**src/rtl/hci_outstanding_limiter_if.sv**
```systemverilog
// Request/response bundle for the HCI-Outstanding path, with one modport for
// each side of the link.
interface hci_outstanding_intf #(
    parameter int unsigned AW = 32,
    parameter int unsigned DW = 32,
    parameter int unsigned UW = 2,
    parameter int unsigned IW = 4
);
    logic            req_valid;
    logic            req_ready;
    logic [AW-1:0]   add;
    logic            wen;
    logic [DW-1:0]   data;
    logic [DW/8-1:0] be;
    logic [UW-1:0]   user;
    logic [IW-1:0]   id;
    logic            resp_valid;
    logic            resp_ready;
    logic [DW-1:0]   r_data;
    logic [UW-1:0]   r_user;
    logic [IW-1:0]   r_id;
    logic            r_opc;

    modport initiator (
        output req_valid, add, wen, data, be, user, id, resp_ready,
        input  req_ready, resp_valid, r_data, r_user, r_id, r_opc
    );

    modport target (
        input  req_valid, add, wen, data, be, user, id, resp_ready,
        output req_ready, resp_valid, r_data, r_user, r_id, r_opc
    );
endinterface

```
**src/rtl/hci_outstanding_limiter.sv**
```systemverilog
// Limits in-flight HCI transactions to MAX_OUTSTANDING, with an optional
// request register slice. Responses pass straight through.
module hci_outstanding_limiter #(
    parameter int unsigned MAX_OUTSTANDING = 8,
    parameter int unsigned CNT_W           = $clog2(MAX_OUTSTANDING + 1),
    parameter bit          REQ_PIPE        = 1'b0,
    parameter int unsigned AW              = 32,
    parameter int unsigned DW              = 32,
    parameter int unsigned UW              = 2,
    parameter int unsigned IW              = 4
) (
    input  logic                  clk_i,
    input  logic                  rst_ni,
    input  logic                  clear_i,
    hci_outstanding_intf.target    tcdm_target,
    hci_outstanding_intf.initiator tcdm_initiator,
    output logic [CNT_W-1:0]      outstanding_o,
    output logic                  idle_o,
    output logic                  err_o
);
    localparam logic [CNT_W-1:0] MAX_CNT = CNT_W'(MAX_OUTSTANDING);

    logic [CNT_W-1:0] cnt;
    logic             err_q;
    logic             cap_ok;
    logic             acc;
    logic             rsp;
    logic             slice_valid;

    // Gating uses only the registered count, so a response never reaches req_ready combinationally.
    assign cap_ok = (cnt < MAX_CNT);
    assign acc    = tcdm_target.req_valid & tcdm_target.req_ready;
    assign rsp    = tcdm_target.resp_valid & tcdm_target.resp_ready;

    always_ff @(posedge clk_i or negedge rst_ni) begin
        if (!rst_ni) begin
            cnt   <= '0;
            err_q <= 1'b0;
        end else if (clear_i) begin
            cnt   <= '0;
            err_q <= 1'b0;
        end else if (acc && !rsp) begin
            cnt <= cnt + CNT_W'(1);
        end else if (rsp && !acc) begin
            if (cnt == '0) begin
                err_q <= 1'b1;
            end else begin
                cnt <= cnt - CNT_W'(1);
            end
        end
    end

    if (REQ_PIPE) begin : g_slice
        logic            sv_q;
        logic [AW-1:0]   add_q;
        logic            wen_q;
        logic [DW-1:0]   data_q;
        logic [DW/8-1:0] be_q;
        logic [UW-1:0]   user_q;
        logic [IW-1:0]   id_q;

        // Fields load only on acceptance, which cannot happen while the slice is stalled.
        always_ff @(posedge clk_i or negedge rst_ni) begin
            if (!rst_ni) begin
                sv_q   <= 1'b0;
                add_q  <= '0;
                wen_q  <= 1'b0;
                data_q <= '0;
                be_q   <= '0;
                user_q <= '0;
                id_q   <= '0;
            end else if (clear_i) begin
                sv_q <= 1'b0;
            end else if (acc) begin
                sv_q   <= 1'b1;
                add_q  <= tcdm_target.add;
                wen_q  <= tcdm_target.wen;
                data_q <= tcdm_target.data;
                be_q   <= tcdm_target.be;
                user_q <= tcdm_target.user;
                id_q   <= tcdm_target.id;
            end else if (tcdm_initiator.req_ready) begin
                sv_q <= 1'b0;
            end
        end

        assign tcdm_target.req_ready    = cap_ok & (~sv_q | tcdm_initiator.req_ready);
        assign tcdm_initiator.req_valid = sv_q;
        assign tcdm_initiator.add       = add_q;
        assign tcdm_initiator.wen       = wen_q;
        assign tcdm_initiator.data      = data_q;
        assign tcdm_initiator.be        = be_q;
        assign tcdm_initiator.user      = user_q;
        assign tcdm_initiator.id        = id_q;
        assign slice_valid              = sv_q;
    end else begin : g_comb
        assign tcdm_target.req_ready    = tcdm_initiator.req_ready & cap_ok;
        assign tcdm_initiator.req_valid = tcdm_target.req_valid & cap_ok;
        assign tcdm_initiator.add       = tcdm_target.add;
        assign tcdm_initiator.wen       = tcdm_target.wen;
        assign tcdm_initiator.data      = tcdm_target.data;
        assign tcdm_initiator.be        = tcdm_target.be;
        assign tcdm_initiator.user      = tcdm_target.user;
        assign tcdm_initiator.id        = tcdm_target.id;
        assign slice_valid              = 1'b0;
    end

    assign tcdm_target.resp_valid    = tcdm_initiator.resp_valid;
    assign tcdm_target.r_data        = tcdm_initiator.r_data;
    assign tcdm_target.r_user        = tcdm_initiator.r_user;
    assign tcdm_target.r_id          = tcdm_initiator.r_id;
    assign tcdm_target.r_opc         = tcdm_initiator.r_opc;
    assign tcdm_initiator.resp_ready = tcdm_target.resp_ready;

    assign outstanding_o = cnt;
    assign idle_o        = (cnt == '0) & ~slice_valid;
    assign err_o         = err_q;
endmodule

```
**src/flat_wrapper.sv**
```systemverilog
// flat-port wrapper written by rule: the top's interface ports become plain ports
module hci_outstanding_limiter_flat 
#(
    parameter int unsigned MAX_OUTSTANDING = 8,
    parameter int unsigned CNT_W           = $clog2(MAX_OUTSTANDING + 1),
    parameter bit          REQ_PIPE        = 1'b0,
    parameter int unsigned AW              = 32,
    parameter int unsigned DW              = 32,
    parameter int unsigned UW              = 2,
    parameter int unsigned IW              = 4
)
  (clk_i, rst_ni, clear_i, outstanding_o, idle_o, err_o, tcdm_target_req_valid, tcdm_target_add, tcdm_target_wen, tcdm_target_data, tcdm_target_be, tcdm_target_user, tcdm_target_id, tcdm_target_resp_ready, tcdm_target_req_ready, tcdm_target_resp_valid, tcdm_target_r_data, tcdm_target_r_user, tcdm_target_r_id, tcdm_target_r_opc, tcdm_initiator_req_valid, tcdm_initiator_add, tcdm_initiator_wen, tcdm_initiator_data, tcdm_initiator_be, tcdm_initiator_user, tcdm_initiator_id, tcdm_initiator_resp_ready, tcdm_initiator_req_ready, tcdm_initiator_resp_valid, tcdm_initiator_r_data, tcdm_initiator_r_user, tcdm_initiator_r_id, tcdm_initiator_r_opc);
  hci_outstanding_intf #(.AW(AW), .DW(DW), .UW(UW), .IW(IW)) tcdm_target_i ();
  hci_outstanding_intf #(.AW(AW), .DW(DW), .UW(UW), .IW(IW)) tcdm_initiator_i ();
  input  logic clk_i;
  input  logic rst_ni;
  input  logic clear_i;
  output logic [CNT_W-1:0] outstanding_o;
  output logic idle_o;
  output logic err_o;
  input wire logic [$bits(tcdm_target_i.req_valid)-1:0] tcdm_target_req_valid;
  input wire logic [$bits(tcdm_target_i.add)-1:0] tcdm_target_add;
  input wire logic [$bits(tcdm_target_i.wen)-1:0] tcdm_target_wen;
  input wire logic [$bits(tcdm_target_i.data)-1:0] tcdm_target_data;
  input wire logic [$bits(tcdm_target_i.be)-1:0] tcdm_target_be;
  input wire logic [$bits(tcdm_target_i.user)-1:0] tcdm_target_user;
  input wire logic [$bits(tcdm_target_i.id)-1:0] tcdm_target_id;
  input wire logic [$bits(tcdm_target_i.resp_ready)-1:0] tcdm_target_resp_ready;
  output wire logic [$bits(tcdm_target_i.req_ready)-1:0] tcdm_target_req_ready;
  output wire logic [$bits(tcdm_target_i.resp_valid)-1:0] tcdm_target_resp_valid;
  output wire logic [$bits(tcdm_target_i.r_data)-1:0] tcdm_target_r_data;
  output wire logic [$bits(tcdm_target_i.r_user)-1:0] tcdm_target_r_user;
  output wire logic [$bits(tcdm_target_i.r_id)-1:0] tcdm_target_r_id;
  output wire logic [$bits(tcdm_target_i.r_opc)-1:0] tcdm_target_r_opc;
  output wire logic [$bits(tcdm_initiator_i.req_valid)-1:0] tcdm_initiator_req_valid;
  output wire logic [$bits(tcdm_initiator_i.add)-1:0] tcdm_initiator_add;
  output wire logic [$bits(tcdm_initiator_i.wen)-1:0] tcdm_initiator_wen;
  output wire logic [$bits(tcdm_initiator_i.data)-1:0] tcdm_initiator_data;
  output wire logic [$bits(tcdm_initiator_i.be)-1:0] tcdm_initiator_be;
  output wire logic [$bits(tcdm_initiator_i.user)-1:0] tcdm_initiator_user;
  output wire logic [$bits(tcdm_initiator_i.id)-1:0] tcdm_initiator_id;
  output wire logic [$bits(tcdm_initiator_i.resp_ready)-1:0] tcdm_initiator_resp_ready;
  input wire logic [$bits(tcdm_initiator_i.req_ready)-1:0] tcdm_initiator_req_ready;
  input wire logic [$bits(tcdm_initiator_i.resp_valid)-1:0] tcdm_initiator_resp_valid;
  input wire logic [$bits(tcdm_initiator_i.r_data)-1:0] tcdm_initiator_r_data;
  input wire logic [$bits(tcdm_initiator_i.r_user)-1:0] tcdm_initiator_r_user;
  input wire logic [$bits(tcdm_initiator_i.r_id)-1:0] tcdm_initiator_r_id;
  input wire logic [$bits(tcdm_initiator_i.r_opc)-1:0] tcdm_initiator_r_opc;
  assign tcdm_target_i.req_valid = tcdm_target_req_valid;
  assign tcdm_target_i.add = tcdm_target_add;
  assign tcdm_target_i.wen = tcdm_target_wen;
  assign tcdm_target_i.data = tcdm_target_data;
  assign tcdm_target_i.be = tcdm_target_be;
  assign tcdm_target_i.user = tcdm_target_user;
  assign tcdm_target_i.id = tcdm_target_id;
  assign tcdm_target_i.resp_ready = tcdm_target_resp_ready;
  assign tcdm_target_req_ready = tcdm_target_i.req_ready;
  assign tcdm_target_resp_valid = tcdm_target_i.resp_valid;
  assign tcdm_target_r_data = tcdm_target_i.r_data;
  assign tcdm_target_r_user = tcdm_target_i.r_user;
  assign tcdm_target_r_id = tcdm_target_i.r_id;
  assign tcdm_target_r_opc = tcdm_target_i.r_opc;
  assign tcdm_initiator_req_valid = tcdm_initiator_i.req_valid;
  assign tcdm_initiator_add = tcdm_initiator_i.add;
  assign tcdm_initiator_wen = tcdm_initiator_i.wen;
  assign tcdm_initiator_data = tcdm_initiator_i.data;
  assign tcdm_initiator_be = tcdm_initiator_i.be;
  assign tcdm_initiator_user = tcdm_initiator_i.user;
  assign tcdm_initiator_id = tcdm_initiator_i.id;
  assign tcdm_initiator_resp_ready = tcdm_initiator_i.resp_ready;
  assign tcdm_initiator_i.req_ready = tcdm_initiator_req_ready;
  assign tcdm_initiator_i.resp_valid = tcdm_initiator_resp_valid;
  assign tcdm_initiator_i.r_data = tcdm_initiator_r_data;
  assign tcdm_initiator_i.r_user = tcdm_initiator_r_user;
  assign tcdm_initiator_i.r_id = tcdm_initiator_r_id;
  assign tcdm_initiator_i.r_opc = tcdm_initiator_r_opc;
  hci_outstanding_limiter #(.MAX_OUTSTANDING(MAX_OUTSTANDING), .CNT_W(CNT_W), .REQ_PIPE(REQ_PIPE), .AW(AW), .DW(DW), .UW(UW), .IW(IW)) u_core (.clk_i(clk_i), .rst_ni(rst_ni), .clear_i(clear_i), .tcdm_target(tcdm_target_i), .tcdm_initiator(tcdm_initiator_i), .outstanding_o(outstanding_o), .idle_o(idle_o), .err_o(err_o));
endmodule
```
**config.mk**
```make
export PLATFORM = ihp-sg13g2
export DESIGN_NAME = hci_outstanding_limiter_flat
export DESIGN_NICKNAME = d
export VERILOG_FILES = /design/src/rtl/hci_outstanding_limiter_if.sv /design/src/rtl/hci_outstanding_limiter.sv /design/src/flat_wrapper.sv
export SDC_FILE = /design/constraint.sdc
export NUM_CORES = 1
export LEC_CHECK = 0
export BUFFER_PORTS_ARGS = -buffer_cell sg13g2_buf_4
export CAP_MARGIN = 15
export CORE_MARGIN = 20
export CORE_UTILIZATION = 21
export DETAILED_ROUTE_END_ITERATION = 16
export PLACE_DENSITY = 0.78
export SYNTH_ARGS = -nofsm -noshare
export SYNTH_HDL_FRONTEND = slang
export SYNTH_SLANG_ARGS = --single-unit
```
**constraint.sdc**
```tcl
create_clock -name clk_i -period 0.85 [get_ports clk_i]
set_input_delay 0.085 -clock clk_i [delete_from_list [all_inputs] [get_ports clk_i]]
set_output_delay 0.085 -clock clk_i [all_outputs]
set_load 0.1 [all_outputs]
```
==> results.yml, run 1 <==
route:
  drt-metal2-wl_mm: 1.395
  first_iter_violations: 7
  via_per_inst: 7.932
  wl_per_cell_um: 46.53
  drc_errors: 0
  top_layer_used: "Metal4"
  metal4WireLength_um: 430
  postRouteAntennaNets: 0
  dr.pass1.iters: 2
  dr_total_vias: 587
  routed_wl_mm: 3.443
  wl_metal3_mm: 1.618
die:
  dieArea_um2: 15110
  fp.dieH_um: 122.9
  start_util_pct: 22.04
  pin_count: 245
  n_tap_cell: 0
  core_area_um2: 6554
  die_w_um: 122.9
  fp-row-count: 21
power:
  ir_worst_vdd_mv: 4.656
  power_density_nw_per_um2: 801.9
  p_leak_uw: 0.3508
setup_path:
  worst_setup_path_end_kind: "flop"
  worstSetupPathType: "reg -> reg"
  crit_arrival_ps: 990
  r2r-end: "u_core.outstanding_o[0]$_DFFE_PN0P_"
  r2r-start: "u_core.outstanding_o[3]$_DFFE_PN0P_"
  r2r_setup_slack_ps: -100
  r2r_cells: 6
  cp_max_fo: 4
  setup.worst_path.start_class: "flop"
  timing.critical_path.from: "u_core.outstanding_o[3]$_DFFE_PN0P_"
  cp.required_ps: 890
clocking:
  holdBufCountCts: 0
  path_clk_slew_ps: 30
  root_buffer: "buf_4"
  clkSinkCount: 5
  clk_latency_ps: 160
  numCtsBuffers: 3
  clockBufferDepth: 2
  cts_max_level: 1
  cts_tree: "done"
layout:
  drive_above_1_share_pct: 47.30
  fillers: 478
  mostFrequentLayoutCells: "18 x buf_4, 10 x buf_1, 5 x nor2_1"
  final_common_cell: "buf_4"
  final_cell_count_no_fill: 74
  finalNetCount: 196
  synthToLayoutAreaGrowth_pct: -26.88
  diodes: 0
job:
  maxCapViolations: 0
timing:
  grt_setup_unrepaired: "yes"
  slew_headroom_pct: 93.98
  fmax_mhz: 1054
  tightest_slew_ps: 150.9
  finalSetupTns_ps: -305.5
  setup_slack_ps: -98.57
  clock_skew_ps: 2.629
  finalCritPeriodShare_pct: 111.6
  hold_viol_final: 0
  drv_fanout: 0
  finalMaxSlewViolations: 0
  period_needed_ps: 948.6
  setup-violations-final: 6
synthesis:
  netlist_area_um2: 1444
  syn-mean-instance-area_um2: 9.199
  yosysWarnings: 1
  ys.flop_type: "dfrbpq_1"
  ys_seq_area_share_pct: 16.96
  synth_cells: 157
  syn_nets: 278
  synth_cell_types: 17
  ys_ff_latch: 5
status:
  outcome: "finished with violations"
  violations: "negative setup slack"
global_route:
  grt_antenna_before_repair: 0
  grt_usage_pct: 2.959
  overflow: 0
  grt_max_degree: 8
  grt_pass1_wl_mm: 4.658
  grt_pass1_vias: 612
hold_path:
  min-delay-start: "clear_i"
  hold_class: "in -> reg"
  hold_depth: 2
  hold_end: "u_core.err_o$_DFFE_PN0P_"
placed_design:
  place_inst: 64
  dp_hpwl_mm: 2.730
  portBuffers: 16
  place_congestion: 0.5515
-- cells by family after synthesis --
logic type | Yosys count | synth area share [%]
DFF | 5 | 16.96
muxes | 2 | 2.513
and+or+nand+nor | 21 | 14.07
AOI/OAI and AO/OA | 9 | 6.658
buffers and inverters | 120 | 59.80
-- what timing repair did --
| item | in CTS | in global routing |
|---|---|---|
| pin swaps | 2 | 1 |
| resized for setup | 5 | 5 |
| gates cloned | 0 | 0 |
| setup endpoints to repair | 4 | 5 |
| setup buffers | 1 | 5 |
-- cells in the mapped netlist (all sizes together) (2+ instances only) --
master | count | share of area, %
buf | 116 | 58
inv | 4 | 1.5
a221oi | 2 | 2.0
nand3b | 3 | 2.6
nor2 | 6 | 3.0
and2 | 2 | 1.3
nor2b | 4 | 2.5
a21oi | 4 | 2.5
dfrbpq | 5 | 17
nand2b | 2 | 1.3
mux2 | 2 | 2.5
o21ai | 2 | 1.3
-- worst max-delay path, stage by stage, from the launching register on --
cell and delay (ps):
dfrbpq_2 190, buf_1 70, nor4_2 180, buf_1 130
inv_2 40, a21oi_2 60, mux2_1 160
-- metal layers --
metal / vias to the layer above / track usage [%]
Metal1: 216 / -
Metal2: 309 / 4.975
Metal3: 62 / 5.007
Metal4: 0 / 2.101
Metal5: - / 0
-- report_power, final --
group	total [uW]	internal (uW)	switching (uW)
clock network	199	132	67.0
registers	349	339	9.44
logic	299	116	183
total	847	587	260
-- layout make-up --
type                            count  area (um^2)  area share [%]
Clock buffer                        3        43.55           4.124
Clock inverter                      1        5.443          0.5155
Inverter                            4        23.59           2.234
Multi-Input combinational cell     32        368.3           34.88
Sequential cell                     5        252.2           23.88
Timing Repair Buffer               29        362.9           34.36
-- sequential cells by signal, indices dropped and copies added, names as in the netlist --
name and cells:
u_core.err_o 1, u_core.outstanding_o 4
-- worst max path at each step --
stage,to,slack (ps),cells past startpoint
floorplan,u_core.outstanding_o[1]$_DFFE_PN0P_,-780,4
global placement,u_core.outstanding_o[2]$_DFFE_PN0P_,-10,5
detailed placement,u_core.outstanding_o[1]$_DFFE_PN0P_,-40,5
CTS,u_core.outstanding_o[2]$_DFFE_PN0P_,-40,5
global route,u_core.outstanding_o[0]$_DFFE_PN0P_,-140,6
finish,u_core.outstanding_o[0]$_DFFE_PN0P_,-100,6
-- stage by stage --
stage | cell area [um^2] | hold slack [ps] | power (uW) | worst slack [ps] | utilization (%)
4_1_cts | 979.8 | 78.53 | 811.9 | -39.37 | 14.95
6_report | 1056 | 81.15 | 846.8 | -98.57 | 16.11
3_3_place_gp | 903.6 | 170.4 | 596.2 | -13.66 | 13.79
2_1_floorplan | 1462 | 140.7 | 1563 | -779.9 | -
3_5_place_dp | 903.6 | 170.4 | 596.0 | -35.70 | 13.79
5_1_grt | 1056 | 76.07 | 883.5 | -141.0 | 16.11
No activity file was read; power rests on OpenSTA's default activity.
==> run 2, diff against run 1 <==
==> constraint.sdc (replaced) <==
create_clock -name clk_i -period 0.85 [get_ports clk_i]
set_input_delay 0.0425 -clock clk_i [delete_from_list [all_inputs] [get_ports clk_i]]
set_output_delay 0.0425 -clock clk_i [all_outputs]
set_load 0.1 [all_outputs]
==> run 2 against run 1 <==
The run still ends with negative setup slack unresolved. Design area fell by 2.2%. Via count rose by 0.34%. Combinational power fell by 7.7%. Non-clock buffer count did not move. Critical endpoint is now u_core.outstanding_o[2]$_DFFE_PN0P_. Largest power group unchanged.
==> results.yml, run 2 (same netlist as run 1, synthesis figures left out) <==
die:
  core_area_um2: 6554
  pin_count: 245
  start_util_pct: 22.04
  dieArea_um2: 15110
  die_w_um: 122.9
  fp.dieH_um: 122.9
  fp-row-count: 21
  n_tap_cell: 0
status:
  outcome: "finished with violations"
  violations: "negative setup slack"
clocking:
  clkSinkCount: 5
  cts_max_level: 1
  cts_tree: "done"
  root_buffer: "buf_4"
  clockBufferDepth: 2
  numCtsBuffers: 3
  clk_latency_ps: 160
  path_clk_slew_ps: 30
  holdBufCountCts: 0
route:
  postRouteAntennaNets: 0
  drc_errors: 0
  first_iter_violations: 21
  via_per_inst: 7.959
  metal4WireLength_um: 464
  dr_total_vias: 589
  wl_per_cell_um: 46.09
  drt-metal2-wl_mm: 1.314
  wl_metal3_mm: 1.633
  dr.pass1.iters: 4
  routed_wl_mm: 3.411
hold_path:
  hold_class: "in -> reg"
global_route:
  grt_pass1_vias: 588
  grt_antenna_before_repair: 0
  grt_max_degree: 8
  grt_usage_pct: 2.866
  overflow: 0
  grt_pass1_wl_mm: 4.521
power:
  p_leak_uw: 0.3515
  ir_worst_vdd_mv: 1.808
  power_density_nw_per_um2: 796.2
layout:
  drive_above_1_share_pct: 41.89
  synthToLayoutAreaGrowth_pct: -28.52
  diodes: 0
  final_util_pct: 15.75
  largest_register_ffs: 4
  final_common_cell: "buf_4"
  finalNetCount: 196
  mostFrequentLayoutCells: "18 x buf_4, 10 x buf_1, 5 x inv_1, 5 x nor2_1"
  final_cell_count_no_fill: 74
setup_path:
  worstSetupPathType: "reg -> reg"
  crit_arrival_ps: 920
  cp.required_ps: 880
  worst_setup_path_end_kind: "flop"
  cp_max_fo: 4
  setup.worst_path.start_class: "flop"
timing:
  clock_skew_ps: 2.907
  drv_fanout: 0
  setup-violations-final: 3
  hold_viol_final: 0
  finalMaxSlewViolations: 0
  fmax_mhz: 1128
  setup_slack_ps: -36.49
  slew_headroom_pct: 93.31
  tightest_slew_ps: 167.7
  period_needed_ps: 886.5
  grt_setup_unrepaired: "yes"
  finalCritPeriodShare_pct: 104.3
job:
  maxCapViolations: 0
placed_design:
  place_inst: 64
  portBuffers: 16
  place_congestion: 0.5506
  dp_hpwl_mm: 2.740
## run 2: cell type report
| class | count | area, um^2 |
|---|---|---|
| clock buffers | 3 | 43.55 |
| clock inverters | 1 | 5.443 |
| fillers | 481 | 5521 |
| inverters | 4 | 21.77 |
| multi-input cells | 32 | 353.8 |
| flip-flops and latches | 5 | 252.2 |
| repair buffers | 29 | 355.6 |
## run 2: where the power goes
group	total, uW	internal, uW	switching, uW
logic	276	103	173
registers	349	339	9.23
clock network	197	132	64.8
total	822	575	247
## run 2: stage by stage
stage	setup TNS, ps	hold WS [ps]	area [um^2]	worst slack, ps	total power, uW
CTS	-66.35	30.97	985.2	-28.15	809.9
finish	-81.08	33.75	1032	-36.49	822.0
detailed placement	-85.73	85.40	903.6	-37.20	595.9
global placement	-19.89	85.40	903.6	-12.75	596.0
floorplan	-3119	98.23	1462	-779.9	1563
global route	-267.5	35.65	1032	-77.48	856.3
## run 2: final timing paths
path                                                            end                                start  cells past startpoint  slack (ps)
worst min-delay path            u_core.outstanding_o[2]$_DFFE_PN0P_                              clear_i                      2          30
worst max-delay path            u_core.outstanding_o[2]$_DFFE_PN0P_  u_core.outstanding_o[3]$_DFFE_PN0P_                      5         -40
worst max register to register  u_core.outstanding_o[2]$_DFFE_PN0P_  u_core.outstanding_o[3]$_DFFE_PN0P_                      5         -40
min in group asynchronous       u_core.outstanding_o[1]$_DFFE_PN0P_                               rst_ni                      1          80
max in group asynchronous       u_core.outstanding_o[0]$_DFFE_PN0P_                               rst_ni                      1         750
worst min register to register             u_core.err_o$_DFFE_PN0P_             u_core.err_o$_DFFE_PN0P_                      2         280
## run 2: timing repair
action / in CTS / in global routing
endpoints found under the setup margin: 4 / 5
setup buffers: 2 / 4
gates resized for setup: 4 / 1
pin swaps: 2 / 3
## run 2: metal layers
layer   share of wire, %  GRT usage [%]
Metal4                14          2.101
Metal5                 0              0
Metal3                48          4.799
Metal2                39          4.821
## run 2: critical path: stages (launching register included)
cell and delay, ps:
dfrbpq_2 190, nand3b_1 170, buf_2 120, nor3_2 90, a21o_1 130, a221oi_1 60
==> run 3, diff against run 2 <==
PLACE_DENSITY = 0.88   (was 0.78)
==> run 3 against run 2 <==
Flip-flop and latch count is the same. The run still ends with negative setup slack unresolved. Largest power group unchanged. Clock power is essentially flat. Hold slack gained 7.2 ps. Global-route usage is the same. Design area shrank 1.1%. Die area is the same. Routed wire length shrank 1.8%. Critical path depth grew 1.
==> results.yml, run 3 (same netlist as run 1, synthesis figures left out) <==
setup_path:
  worstSetupPathType: "reg -> reg"
  r2r-end: "u_core.outstanding_o[0]$_DFFE_PN0P_"
  r2r_setup_slack_ps: -50
  cp_max_fo: 4
  setup.worst_path.start_class: "flop"
  crit_end: "u_core.outstanding_o[0]$_DFFE_PN0P_"
  cp.required_ps: 890
  timing.critical_path.from: "u_core.outstanding_o[3]$_DFFE_PN0P_"
  r2r_cells: 6
  worst_setup_path_end_kind: "flop"
  r2r-start: "u_core.outstanding_o[3]$_DFFE_PN0P_"
  crit_arrival_ps: 940
clocking:
  root_buffer: "buf_4"
  cts_max_level: 1
  numCtsBuffers: 3
  clk_latency_ps: 160
  clockBufferDepth: 2
  clkSinkCount: 5
  holdBufCountCts: 0
  path_clk_slew_ps: 30
  cts_tree: "done"
layout:
  final_common_cell: "buf_4"
  synthToLayoutAreaGrowth_pct: -29.27
  fillers: 479
  mostFrequentLayoutCells: "18 x buf_4, 8 x buf_1, 5 x inv_1"
  finalNetCount: 194
  drive_above_1_share_pct: 48.61
  largest_register_ffs: 4
  final_cell_count_no_fill: 72
  final_util_pct: 15.59
  diodes: 0
timing:
  period_needed_ps: 902.7
  tightest_slew_ps: 158.6
  hold_ws_ps: 40.91
  finalMaxSlewViolations: 0
  slew_headroom_pct: 93.68
  finalCritPeriodShare_pct: 106.2
  setup-violations-final: 4
  drv_fanout: 0
  fmax_mhz: 1108
  grt_setup_unrepaired: "yes"
  clock_skew_ps: 1.801
  setup_slack_ps: -52.69
  hold_viol_final: 0
power:
  switching_share_pct: 30.69
  power_frac_comb_pct: 32.6
  power_density_nw_per_um2: 797.6
  power.share.clock_pct: 24.1
  p_seq_share_pct: 43.3
  p_switching_uw: 250.1
  p_leak_uw: 0.3527
  ir_worst_vdd_mv: 8.284
  internal_power_uw: 564.4
placed_design:
  dp_hpwl_mm: 2.726
  place_congestion: 0.5547
  place_inst: 63
  portBuffers: 16
status:
  outcome: "finished with violations"
  violations: "negative setup slack"
die:
  die_w_um: 122.9
  core_area_um2: 6554
  start_util_pct: 22.04
  dieArea_um2: 15110
  fp-row-count: 21
  pin_count: 245
  fp.dieH_um: 122.9
  n_tap_cell: 0
hold_path:
  hold_class: "in -> reg"
route:
  drc_errors: 0
  postRouteAntennaNets: 0
  via_per_inst: 7.694
  first_iter_violations: 19
  dr.pass1.iters: 4
  dr_total_vias: 554
  wl_per_cell_um: 46.53
  routed_wl_mm: 3.350
global_route:
  grt_pass1_wl_mm: 4.528
  grt_usage_pct: 2.866
  grt_antenna_before_repair: 0
  overflow: 0
  grt_pass1_vias: 619
  grt_max_degree: 9
job:
  maxCapViolations: 0
[run 3: changes by cell type in the layout (fill, tap and decap cells not counted)]
cell / previous run / this run
nor2_1: 5 / 4
a21oi_1: 3 / 1
buf_2: 2 / 3
a21oi_2: 1 / 3
nand2_2: 0 / 1
buf_8: 2 / 1
nand2_1: 1 / 0
nor2_2: 1 / 2
buf_1: 10 / 8
[run 3: layer usage]
metal	GRT usage [%]	wire length, um	vias to the layer above
Metal5	0	0	-
Metal4	1.669	343	0
Metal3	5.145	1674	64
Metal2	4.790	1332	279
Metal1	-	-	211
[run 3: repair_timing]
action	4_1_cts	5_1_grt
gates resized for setup	5	5
setup buffers	2	3
hold endpoints to repair	0	0
pin swaps	5	2
cloned	0	0
endpoints found under the setup margin	4	6
[run 3: worst min path at each step]
stage,from,endpoint,cells after the start
floorplan,clear_i,u_core.outstanding_o[2]$_DFFE_PN0P_,1
detailed placement,tcdm_target_add[7],tcdm_initiator_add[7],0
CTS,clear_i,u_core.err_o$_DFFE_PN0P_,2
global placement,tcdm_target_add[7],tcdm_initiator_add[7],0
global route,clear_i,u_core.err_o$_DFFE_PN0P_,2
finish,clear_i,u_core.err_o$_DFFE_PN0P_,2
[run 3: area by class of cell]
cell class	instances	area, um^2	area share (%)
clock buffers	3	43.55	4.263
multi-input cells	32	372.0	36.41
inverters	4	21.77	2.131
flip-flops and latches	5	252.2	24.69
clock inverters	1	5.443	0.5329
repair buffers	27	326.6	31.97
[run 3: power groups by stage]
stage               combinational, uW  clock, uW  sequential, uW
finish                            266        196             353
global route                      278        214             354
CTS                               255        200             353
detailed placement                241          0             355
global placement                  239          0             355
floorplan                        1160          0             399
[run 3: critical path, cell delays in order (launching register included)]
cell and delay, ps:
dfrbpq_2 190, nand3b_1 150, buf_1 110, nor2_2 80
buf_1 100, a21oi_2 30, mux2_1 130
[run 3: per-stage QoR]
step,total power [uW],worst slack (ps),cell area [um^2],setup TNS (ps)
after floorplan,1563,-779.9,1462,-3119
after global placement,593.7,-16.41,896.3,-26.64
after detailed placement,595.7,-53.37,896.3,-112.4
after CTS,808.0,-17.81,981.6,-37.30
after global routing,846.1,-102.0,1022,-435.8
final,814.8,-52.69,1022,-137.3
